**config.mk**
```make
export PLATFORM = ihp-sg13g2
export DESIGN_NAME = param_seq_multiplier
export DESIGN_NICKNAME = d
export VERILOG_FILES = /design/src/rtl/param_seq_multiplier.sv
export SDC_FILE = /design/constraint.sdc
export NUM_CORES = 1
export LEC_CHECK = 0
export ABC_AREA = 1
export BUFFER_PORTS_ARGS = -buffer_cell sg13g2_buf_2
export CORE_UTILIZATION = 30
export DETAILED_ROUTE_END_ITERATION = 8
export GPL_TIMING_DRIVEN = 1
export PLACE_DENSITY = 0.47
export SLEW_MARGIN = 15
export SYNTH_ARGS = -nofsm -noshare
export SYNTH_HDL_FRONTEND = slang
export SYNTH_SLANG_ARGS = --single-unit
```
**constraint.sdc**
```tcl
create_clock -name clk -period 2.37 [get_ports clk]
set_clock_uncertainty 0.05 [all_clocks]
set_input_delay 0.1185 -clock clk [delete_from_list [all_inputs] [get_ports clk]]
set_output_delay 0.1185 -clock clk [all_outputs]
set_load 0.01 [all_outputs]
```
**src/rtl/param_seq_multiplier.sv**
```systemverilog
// Shift-add sequential multiplier: one multiplier bit per CALC cycle, valid/ready on both sides.
// Optional macro PARAM_SEQ_MULTIPLIER_EARLY_TERM_EN ends CALC once the remaining multiplier bits are zero.
module param_seq_multiplier #(
  parameter int WIDTH  = 16,
  parameter int SIGNED = 0
) (
  input  logic               clk,
  input  logic               rst,
  input  logic               in_valid,
  output logic               in_ready,
  input  logic [WIDTH-1:0]   a,
  input  logic [WIDTH-1:0]   b,
  output logic               out_valid,
  input  logic               out_ready,
  output logic [2*WIDTH-1:0] prod,
  output logic               busy
);
  localparam int PW = 2 * WIDTH;
  localparam int CW = $clog2(WIDTH) + 1;

  typedef enum logic [1:0] {
    IDLE = 2'd0,
    CALC = 2'd1,
    DONE = 2'd2
  } state_e;

  state_e           state_q;
  logic [PW-1:0]    mcand_q;
  logic [PW-1:0]    acc_q;
  logic [PW-1:0]    prod_q;
  logic [WIDTH-1:0] mplier_q;
  logic [CW-1:0]    cnt_q;
  logic             neg_q;
  logic             in_ready_q;
  logic             busy_q;
  logic             out_valid_q;

  logic [WIDTH-1:0] a_mag_d;
  logic [WIDTH-1:0] b_mag_d;
  logic             neg_d;
  logic [PW-1:0]    acc_d;
  logic [PW-1:0]    result_d;
  logic             last_d;

  // Operand magnitudes; -2^(WIDTH-1) negates to itself, which reads correctly as unsigned.
  always_comb begin
    if (SIGNED != 0) begin
      if (a[WIDTH-1]) begin
        a_mag_d = '0 - a;
      end else begin
        a_mag_d = a;
      end
      if (b[WIDTH-1]) begin
        b_mag_d = '0 - b;
      end else begin
        b_mag_d = b;
      end
      neg_d = a[WIDTH-1] ^ b[WIDTH-1];
    end else begin
      a_mag_d = a;
      b_mag_d = b;
      neg_d   = 1'b0;
    end
  end

  // Accumulate step, signed fix-up of the final sum and end-of-CALC detection.
  always_comb begin
    if (mplier_q[0]) begin
      acc_d = acc_q + mcand_q;
    end else begin
      acc_d = acc_q;
    end
    if (neg_q) begin
      result_d = '0 - acc_d;
    end else begin
      result_d = acc_d;
    end
`ifdef PARAM_SEQ_MULTIPLIER_EARLY_TERM_EN
    last_d = (mplier_q[WIDTH-1:1] == '0) || (cnt_q == CW'(WIDTH - 1));
`else
    last_d = (cnt_q == CW'(WIDTH - 1));
`endif
  end

  // Control FSM with datapath registers and registered handshake flags.
  always_ff @(posedge clk or posedge rst) begin
    if (rst) begin
      state_q     <= IDLE;
      mcand_q     <= '0;
      acc_q       <= '0;
      prod_q      <= '0;
      mplier_q    <= '0;
      cnt_q       <= '0;
      neg_q       <= 1'b0;
      in_ready_q  <= 1'b1;
      busy_q      <= 1'b0;
      out_valid_q <= 1'b0;
    end else begin
      case (state_q)
        IDLE: begin
          if (in_valid) begin
            mcand_q    <= {{WIDTH{1'b0}}, a_mag_d};
            mplier_q   <= b_mag_d;
            acc_q      <= '0;
            cnt_q      <= '0;
            neg_q      <= neg_d;
            state_q    <= CALC;
            in_ready_q <= 1'b0;
            busy_q     <= 1'b1;
          end else begin
            state_q <= IDLE;
          end
        end
        CALC: begin
          acc_q    <= acc_d;
          mcand_q  <= {mcand_q[PW-2:0], 1'b0};
          mplier_q <= {1'b0, mplier_q[WIDTH-1:1]};
          cnt_q    <= cnt_q + 1'b1;
          if (last_d) begin
            prod_q      <= result_d;
            state_q     <= DONE;
            busy_q      <= 1'b0;
            out_valid_q <= 1'b1;
          end else begin
            state_q <= CALC;
          end
        end
        DONE: begin
          if (out_ready) begin
            state_q     <= IDLE;
            out_valid_q <= 1'b0;
            in_ready_q  <= 1'b1;
          end else begin
            state_q <= DONE;
          end
        end
        default: begin
          state_q     <= IDLE;
          in_ready_q  <= 1'b1;
          busy_q      <= 1'b0;
          out_valid_q <= 1'b0;
        end
      endcase
    end
  end

  assign in_ready  = in_ready_q;
  assign busy      = busy_q;
  assign out_valid = out_valid_q;
  assign prod      = prod_q;

endmodule

```
==> results.sh, run 1 <==
export IMPL_rows=52
export IMPL_grt_max_degree=17
export IMPL_grt_overflow_total=0
export IMPL_status="finished with violations"
export IMPL_setup_viol=19
export IMPL_dpl_cell_area_um2=13400
export IMPL_critPathMaxStageDelay_ns=0.18
export IMPL_nets=1193
export IMPL_slew_headroom_pct=85.7
export IMPL_dieArea_um2=55300
export IMPL_synth_nets=905
export IMPL_synth_top_cell_by_area="dfrbpq_1"
export IMPL_dieWidth_um=235
export IMPL_synth_area_per_cell_um2=13.8
export IMPL_start_util_pct=30.6
export IMPL_syn_cell_area_um2=12000
export IMPL_metal2_length_um=13000
export IMPL_drv_fanout=1
export IMPL_slew_violations=0
export IMPL_path_clk_slew_ns=0.03
export IMPL_hp_class="flop to flop"
export IMPL_routedWlPerCell_um=21.7
export IMPL_clkSinkCount=122
export IMPL_yosysWarnings=1
export IMPL_critPathRequiredTime_ns=2.57
export IMPL_cp_slowest_cell="dfrbpq_2"
export IMPL_place_gp_congestion=0.503
export IMPL_antenna_found_initial=0
export IMPL_fmax_ghz=0.369
export IMPL_wl_um=25200
export IMPL_end_kind="flop"
export IMPL_setup_ws_ns=-0.337
export IMPL_drive_gt1_share_pct=15.2
export IMPL_grt_pass1_wl_um=40700
export IMPL_drc=0
export IMPL_synthFlopType="dfrbpq_1"
export IMPL_synth_area_leaders="dfrbpq_1 (50%), o21ai_1 (11%), nand2_1 (11%), a21oi_1 (6.1%), inv_1 (5.3%)"
export IMPL_power_leakage_nw=1550
export IMPL_yosysMostFrequentCell="nand2_1"
export IMPL_max_cap_violations=0
export IMPL_holdWs_ns=0.234
export IMPL_crit_path_frequent_cell="nand2_2"
export IMPL_start_kind="flop"
export IMPL_fp_dieH_um=235
export IMPL_vias_per_cell=5.28
export IMPL_num_io_pins=71
export IMPL_peakVddDrop_mv=13.1
export IMPL_p_int_mw=8.13
export IMPL_clk_latency_ns=0.36
export IMPL_drtPass1Iterations=4
export IMPL_dp_hpwl_um=18800
export IMPL_crit_type="flop to flop"
export IMPL_worstPathArrival_ns=2.90
export IMPL_grt_use_total_pct=6.24
export IMPL_metal4_wirelength_um=233
export IMPL_worstMarginPinSlew_ns=0.359
export IMPL_p_sw_share_pct=31.9
export IMPL_cts_max_path_buffers=3
export IMPL_power_frac_clock_pct=23.6
export IMPL_final_area_um2=15800
export IMPL_ctsHtreeMaxLevel=5
export IMPL_p_switching_mw=3.80
export IMPL_worstPathMaxFanout=3
export IMPL_ys_seq_area_share_pct=49.7
export IMPL_cts_inserted_buffers=49
export IMPL_rsz0062_at_grt="true"
export IMPL_violations="max-fanout violations, negative setup slack"
export IMPL_utilization_pct=40.3
export IMPL_ys_types=22
export IMPL_coreArea_um2=39200
export IMPL_p_seq_share_pct=38.2
export IMPL_synthTopCellsByCount="nand2_1 (175), o21ai_1 (148), dfrbpq_1 (122)"
export IMPL_synth_seq_cells=122
export IMPL_syn2layout_area_growth_pct=31.5
export IMPL_synth_top_cell_area_share_pct=49.7
export IMPL_metal3_length_um=12000
export IMPL_vias=6133
export IMPL_first_global_vias=6619
export IMPL_finalCritPeriodShare_pct=114
export IMPL_powerDensity_nw_per_um2=755
export IMPL_drt_iter0_drc=163
export IMPL_io_buffers=70
export IMPL_hold_viol_final=0
export IMPL_period_needed_ns=2.71
export IMPL_diodes=0
export IMPL_tap_cells=0
export IMPL_syn_inst=869
export IMPL_ant_nets=0
export IMPL_cts_tree="done"
export IMPL_cts_root_buffer="buf_8"
export IMPL_comb_power_share_pct=38.2
==> layout by cell type, fill, tap and decap left out, types with 34 or more instances in the layout <==
master	synthesis	final
buf_1	35	162
nand2_1	175	161
o21ai_1	148	148
inv_1	117	122
dfrbpq_1	122	121
a21oi_1	81	81
buf_2	2	76
nor2_1	69	68
nand2_2	29	43
dlygate4sd3_1	0	35
buf_8	0	34
==> worst max-delay path, delay by kind of cell, from the launching register on <==
family | cells | cell delay [ns]
AND/OR/NAND/NOR | 30 | 2.05
AO/OA/AOI/OAI | 2 | 0.21
flip-flops | 1 | 0.18
buffers and inverters | 1 | 0.07
==> cell type report <==
cell class / instances / area (um^2)
Multi-Input combinational cell: 593 / 5190
Clock inverter: 6 / 32.7
Clock buffer: 49 / 1500
Sequential cell: 122 / 5980
Fill cell: 2555 / 23400
Timing Repair Buffer: 274 / 2460
Inverter: 117 / 639
==> layer usage <==
layer	vias to the layer above	GRT usage [%]	part of all wire [%]
Metal3	41	10.9	48
Metal1	3455	-	-
Metal2	2637	14.3	52
Metal5	-	0	0
Metal4	0	0.0157	0.93
==> registers in the layout (all words and copies together) (netlist names) <==
| name | count |
|---|---|
| in_ready | 1 |
| mcand_q | 32 |
| state_q | 2 |
| mplier_q | 16 |
| busy | 1 |
| out_valid | 1 |
| cnt_q | 5 |
| acc_q | 32 |
| prod | 32 |
==> power groups by stage <==
stage | registers (mW) | clock network [mW] | logic (mW)
after floorplan | 4.55 | 0 | 2.87
after global placement | 4.58 | 0 | 4.19
after detailed placement | 4.58 | 0 | 4.21
after CTS | 4.57 | 2.85 | 4.61
after global routing | 4.65 | 2.96 | 5.19
final | 4.56 | 2.81 | 4.56
==> cells by family after synthesis <==
| family | after synthesis | share of synthesized area (%) |
|---|---|---|
| AO/OA/AOI/OAI | 232 | 17.6 |
| flip-flops | 122 | 49.7 |
| buffers and inverters | 154 | 7.56 |
| AND/OR/NAND/NOR | 339 | 22.5 |
| XOR/XNOR | 22 | 2.66 |
==> stage by stage <==
stage	setup TNS, ns	power [mW]	worst slack, ns	cells
after global placement	-1.88	8.77	-0.256	1032
after detailed placement	-2.68	8.79	-0.315	1032
after global routing	-10.19	12.8	-0.665	1161
after CTS	-3.55	12.0	-0.279	1178
after floorplan	-0.0802	7.41	-0.0211	869
final	-3.24	11.9	-0.337	1161
==> repair_timing <==
action | 4_1_cts | 5_1_grt
setup endpoints to repair | 16 | 30
hold buffers | 35 | 0
setup buffers | 56 | 9
gates resized for setup | 6 | 10
hold endpoints to repair | 37 | 0
pin swaps | 5 | 16
==> worst paths after layout <==
kind                                   startpoint  slack (ns)                 endpoint  cells past startpoint
setup / recovery           mcand_q[0]$_DFFE_PP0P_       -0.34    acc_q[30]$_DFFE_PP0P_                     33
hold / removal               prod[20]$_DFFE_PP0P_        0.23     prod[20]$_DFFE_PP0P_                      2
setup reg to reg           mcand_q[0]$_DFFE_PP0P_       -0.34    acc_q[30]$_DFFE_PP0P_                     33
hold reg to reg              prod[20]$_DFFE_PP0P_        0.23     prod[20]$_DFFE_PP0P_                      2
max in group asynchronous                     rst        1.19    acc_q[15]$_DFFE_PP0P_                      6
min in group asynchronous                     rst        0.39  mplier_q[8]$_DFFE_PP0P_                      3
Power figures use the tool's default switching activity.
==> run 2: changes to the inputs <==
--- a/config.mk
+++ b/config.mk
@@ -11,6 +11,7 @@
 export DETAILED_ROUTE_END_ITERATION = 8
 export GPL_TIMING_DRIVEN = 1
 export PLACE_DENSITY = 0.47
+export RECOVER_POWER = 50
 export SLEW_MARGIN = 15
 export SYNTH_ARGS = -nofsm -noshare
 export SYNTH_HDL_FRONTEND = slang
==> run 2 against run 1 <==
Compared with the run above: the run still ends with max-fanout violations, negative setup slack unresolved; first-iteration DRC count up 12%; via count is 0.73% higher; non-clock buffer count stayed put; sequential cell count stayed put; clock power about the same; highest routed layer unchanged; die area unchanged; sequential share of layout area rose by 0.16 points; maximum frequency barely moved.
==> results.sh, run 2 (synthesis results as in run 1) <==
export IMPL_syn2layout_area_growth_pct=30.9
export IMPL_dieArea_um2=55300
export IMPL_antenna_found_initial=0
export IMPL_power_leakage_nw=1550
export IMPL_setup_viol=19
export IMPL_setup_ws_ns=-0.337
export IMPL_drv_fanout=1
export IMPL_dp_hpwl_um=18800
export IMPL_coreArea_um2=39200
export IMPL_power_mw=11.9
export IMPL_finalCritPeriodShare_pct=114
export IMPL_tap_cells=0
export IMPL_clk_latency_ns=0.37
export IMPL_num_io_pins=71
export IMPL_vias=6178
export IMPL_drive_gt1_share_pct=12.0
export IMPL_metal2_length_um=12900
export IMPL_diodes=0
export IMPL_peakVddDrop_mv=30.1
export IMPL_io_buffers=70
export IMPL_period_needed_ns=2.71
export IMPL_critPathRequiredTime_ns=2.57
export IMPL_grt_max_degree=17
export IMPL_cts_max_path_buffers=3
export IMPL_critPathBufInv=1
export IMPL_path_delay_family="simple AND/OR/NAND/NOR gates"
export IMPL_mostFrequentLayoutCells="buf_1 (198), nand2_1 (161), o21ai_1 (148)"
export IMPL_ant_nets=0
export IMPL_slew_violations=0
export IMPL_violations="max-fanout violations, negative setup slack"
export IMPL_dieWidth_um=235
export IMPL_vias_per_cell=5.32
export IMPL_critPathMaxStageDelay_ns=0.18
export IMPL_drc=0
export IMPL_mostFrequentLayoutCell="buf_1"
export IMPL_place_gp_congestion=0.503
export IMPL_rows=52
export IMPL_start_kind="flop"
export IMPL_clkSinkCount=122
export IMPL_hold_viol_final=0
export IMPL_cp_slowest_cell="dfrbpq_2"
export IMPL_rsz0062_at_grt="true"
export IMPL_drtPass1Iterations=4
export IMPL_worstPathArrival_ns=2.90
export IMPL_path_clk_slew_ns=0.03
export IMPL_routedWlPerCell_um=21.7
export IMPL_wl_um=25200
export IMPL_utilization_pct=40.1
export IMPL_ctsHtreeMaxLevel=5
export IMPL_status="finished with violations"
export IMPL_fp_dieH_um=235
export IMPL_drt_iter0_drc=182
export IMPL_worstPathMaxFanout=3
export IMPL_holdWs_ns=0.231
export IMPL_worstMarginPinSlew_ns=0.366
export IMPL_hp_class="flop to flop"
export IMPL_metal3_length_um=12000
export IMPL_start_util_pct=30.6
export IMPL_slew_headroom_pct=85.4
export IMPL_cts_inserted_buffers=49
export IMPL_metal4_wirelength_um=264
export IMPL_first_global_vias=6619
export IMPL_cts_tree="done"
export IMPL_crit_type="flop to flop"
export IMPL_grt_overflow_total=0
export IMPL_fmax_ghz=0.369
export IMPL_grt_use_total_pct=6.24
export IMPL_nets=1193
export IMPL_end_kind="flop"
export IMPL_max_cap_violations=0
export IMPL_crit_path_frequent_cell="nand2_2"
export IMPL_cts_root_buffer="buf_8"
export IMPL_powerDensity_nw_per_um2=754
export IMPL_grt_pass1_wl_um=40700
-- run 2: cell types whose count changed in the layout (fill, tap and decap cells not counted) --
cell   change
buf_1     +36
inv_2      -1
buf_2     -36
inv_1      +1
-- run 2: what timing repair did --
action	CTS	global route
setup buffers	56	9
hold endpoints to repair	37	0
setup endpoints to repair	16	30
resized for setup	6	10
pin swaps	5	16
hold buffers	35	0
-- run 2: cell type report --
| class | count | area (um^2) |
|---|---|---|
| clock buffers | 49 | 1500 |
| clock inverters | 6 | 32.7 |
| fillers | 2565 | 23500 |
| inverters | 117 | 637 |
| multi-input cells | 593 | 5190 |
| flip-flops and latches | 122 | 5980 |
| repair buffers | 274 | 2400 |
-- run 2: worst reg2reg max path: cells and delay by family (launching register included) --
family	cells	stage delay (ns)
simple gates	30	2.05
compound gates	2	0.22
flops	1	0.18
buf+inv	1	0.07
-- run 2: power by group --
group          switching [mW]  internal [mW]  total, mW
combinational            2.64           1.86       4.50
sequential              0.351           4.21       4.56
clock                   0.809           2.00       2.81
total                    3.80           8.07       11.9
-- run 2: worst paths after layout --
| path | slack, ns | startpoint | depth (start not counted) | end |
|---|---|---|---|---|
| worst max register to register | -0.34 | mcand_q[0]$_DFFE_PP0P_ | 33 | acc_q[30]$_DFFE_PP0P_ |
| max in group asynchronous | 1.05 | rst | 6 | cnt_q[1]$_DFFE_PP0P_ |
| worst min-delay path | 0.23 | busy$_DFFE_PP0P_ | 2 | busy$_DFFE_PP0P_ |
| min in group asynchronous | 0.54 | rst | 3 | mplier_q[8]$_DFFE_PP0P_ |
| worst max-delay path | -0.34 | mcand_q[0]$_DFFE_PP0P_ | 33 | acc_q[30]$_DFFE_PP0P_ |
| worst min register to register | 0.23 | busy$_DFFE_PP0P_ | 2 | busy$_DFFE_PP0P_ |
-- run 2: per-stage QoR --
stage / setup WS (ns) / TNS [ns] / std cells / cell area, um^2
floorplan: -0.0211 / -0.0802 / 869 / 12000
global placement: -0.256 / -1.88 / 1032 / 13400
detailed placement: -0.315 / -2.68 / 1032 / 13400
CTS: -0.279 / -3.55 / 1178 / 15900
global route: -0.665 / -10.19 / 1161 / 15700
finish: -0.337 / -3.28 / 1161 / 15700
-- run 2: routing by layer --
metal	track usage (%)	share of wire (%)	up-vias
Metal1	-	-	3456
Metal5	0	0	-
Metal3	10.9	48	45
Metal2	14.3	51	2677
Metal4	0.0157	1.0	0
==> run 3: changes to the inputs <==
--- a/config.mk
+++ b/config.mk
@@ -10,7 +10,7 @@
 export CORE_UTILIZATION = 30
 export DETAILED_ROUTE_END_ITERATION = 8
 export GPL_TIMING_DRIVEN = 1
-export PLACE_DENSITY = 0.47
+export PLACE_DENSITY = 0.48
 export RECOVER_POWER = 50
 export SLEW_MARGIN = 15
 export SYNTH_ARGS = -nofsm -noshare
==> run 3 against run 2 <==
Compared with the run above: the flow still finishes with violations (max-fanout violations, negative setup slack); via count grew 3.0%; worst setup slack gained 0.0061 ns; total power grew 1.6%; maximum frequency grew 0.23%; combinational power grew 4.4%; sequential cell count is the same; wire length grew 1.6%.
==> results.sh, run 3 (synthesis results as in run 1) <==
export IMPL_critPathRequiredTime_ns=2.56
export IMPL_dp_hpwl_um=18700
export IMPL_status="finished with violations"
export IMPL_ant_nets=0
export IMPL_cts_root_buffer="buf_8"
export IMPL_worstReg2RegEnd="prod[11]$_DFFE_PP0P_"
export IMPL_crit_type="flop to flop"
export IMPL_io_buffers=70
export IMPL_hold_path_cell_count=2
export IMPL_max_cap_violations=0
export IMPL_power_leakage_nw=1540
export IMPL_drtPass1Iterations=4
export IMPL_tap_cells=0
export IMPL_slew_violations=0
export IMPL_worstMarginPinSlew_ns=0.389
export IMPL_clkSinkCount=122
export IMPL_path_clk_slew_ns=0.02
export IMPL_wl_um=25600
export IMPL_start_util_pct=30.6
export IMPL_rsz0062_at_grt="true"
export IMPL_holdWs_ns=0.233
export IMPL_vias_per_cell=5.34
export IMPL_setup_viol=23
export IMPL_slew_headroom_pct=84.5
export IMPL_drive_gt1_share_pct=12.1
export IMPL_r2r_slack_ns=-0.33
export IMPL_final_area_um2=16000
export IMPL_cp_slowest_cell="dfrbpq_2"
export IMPL_finalSetupTns_ns=-3.38
export IMPL_fmax_ghz=0.370
export IMPL_ctsHtreeMaxLevel=5
export IMPL_setup_ws_ns=-0.331
export IMPL_cts_tree="done"
export IMPL_period_needed_ns=2.70
export IMPL_power_mw=12.1
export IMPL_start_kind="flop"
export IMPL_first_global_vias=6965
export IMPL_vias=6362
export IMPL_hold_start="busy$_DFFE_PP0P_"
export IMPL_path_delay_family="buffers and inverters"
export IMPL_drv_fanout=1
export IMPL_r2r_start="acc_q[0]$_DFFE_PP0P_"
export IMPL_rr_worst_depth=32
export IMPL_nets=1223
export IMPL_dieWidth_um=235
export IMPL_clk_latency_ns=0.37
export IMPL_place_gp_congestion=0.510
export IMPL_min_to="busy$_DFFE_PP0P_"
export IMPL_cts_inserted_buffers=49
export IMPL_dpl_cell_area_um2=13400
export IMPL_rows=52
export IMPL_cts_max_path_buffers=3
export IMPL_syn2layout_area_growth_pct=32.7
export IMPL_powerDensity_nw_per_um2=756
export IMPL_critPathBufInv=16
export IMPL_drt_iter0_drc=251
export IMPL_mostFrequentLayoutCells="buf_1 (226), nand2_1 (162), o21ai_1 (148)"
export IMPL_grt_overflow_total=0
export IMPL_grt_use_total_pct=6.47
export IMPL_antenna_found_initial=0
export IMPL_peakVddDrop_mv=13.7
export IMPL_utilization_pct=40.7
export IMPL_num_io_pins=71
export IMPL_worstPathArrival_ns=2.89
export IMPL_end_kind="flop"
export IMPL_worstPathMaxFanout=2
export IMPL_finalCritPeriodShare_pct=114
export IMPL_mostFrequentLayoutCell="buf_1"
export IMPL_critPathMaxStageDelay_ns=0.19
export IMPL_dieArea_um2=55300
export IMPL_hold_viol_final=0
export IMPL_fp_dieH_um=235
export IMPL_violations="max-fanout violations, negative setup slack"
export IMPL_drc=0
export IMPL_hp_class="flop to flop"
export IMPL_grt_max_degree=17
export IMPL_coreArea_um2=39200
export IMPL_routedWlPerCell_um=21.5
export IMPL_grt_pass1_wl_um=42000
export IMPL_crit_path_frequent_cell="buf_1"
export IMPL_diodes=0
-- run 3: cell count changes in the layout (fill, tap and decap cells not counted), sizes merged --
cell  delta
buf     +30
-- run 3: where the power goes --
group	internal [mW]	total, mW	switching, mW
Sequential	4.21	4.55	0.345
Clock	2.00	2.81	0.805
Combinational	1.99	4.70	2.72
Total	8.20	12.1	3.87
-- run 3: worst min-delay path: cells and delay by family, from the launching register on --
family | cells | cell delay, ns
DFF | 1 | 0.17
AOI/OAI and AO/OA | 1 | 0.05
buffers and inverters | 1 | 0.03
-- run 3: worst max path at each step --
stage	cells past startpoint	startpoint	slack, ns	endpoint
floorplan	31	mcand_q[0]$_DFFE_PP0P_	-0.02	acc_q[28]$_DFFE_PP0P_
global placement	32	acc_q[0]$_DFFE_PP0P_	-0.24	acc_q[30]$_DFFE_PP0P_
detailed placement	32	acc_q[0]$_DFFE_PP0P_	-0.29	prod[30]$_DFFE_PP0P_
CTS	32	acc_q[0]$_DFFE_PP0P_	-0.28	prod[30]$_DFFE_PP0P_
global route	32	mcand_q[0]$_DFFE_PP0P_	-0.58	prod[30]$_DFFE_PP0P_
finish	32	acc_q[0]$_DFFE_PP0P_	-0.33	prod[11]$_DFFE_PP0P_
-- run 3: per-layer routing --
metal	GRT usage, %	wire length [um]
Metal2	14.9	13000
Metal3	11.0	12200
Metal5	0	0
Metal4	0.402	447
-- run 3: stage by stage --
| step | worst slack [ns] | cells |
|---|---|---|
| finish | -0.331 | 1191 |
| global route | -0.582 | 1191 |
| CTS | -0.276 | 1240 |
| detailed placement | -0.295 | 1037 |
| global placement | -0.237 | 1037 |
| floorplan | -0.0211 | 869 |
-- run 3: repair_timing --
item	CTS	global route
setup buffers	117	8
hold buffers	35	0
hold endpoints to repair	38	0
cloned	0	0
endpoints found under the setup margin	16	38
gates resized for setup	8	12
pin swaps	9	22
-- run 3: final cells by class --
cell class / instances / area (um^2)
clock inverter: 6 / 32.7
inverter: 117 / 637
timing repair buffer: 304 / 2600
multi-input combinational: 593 / 5200
clock buffer: 49 / 1500
fill: 2550 / 23300
sequential: 122 / 5980
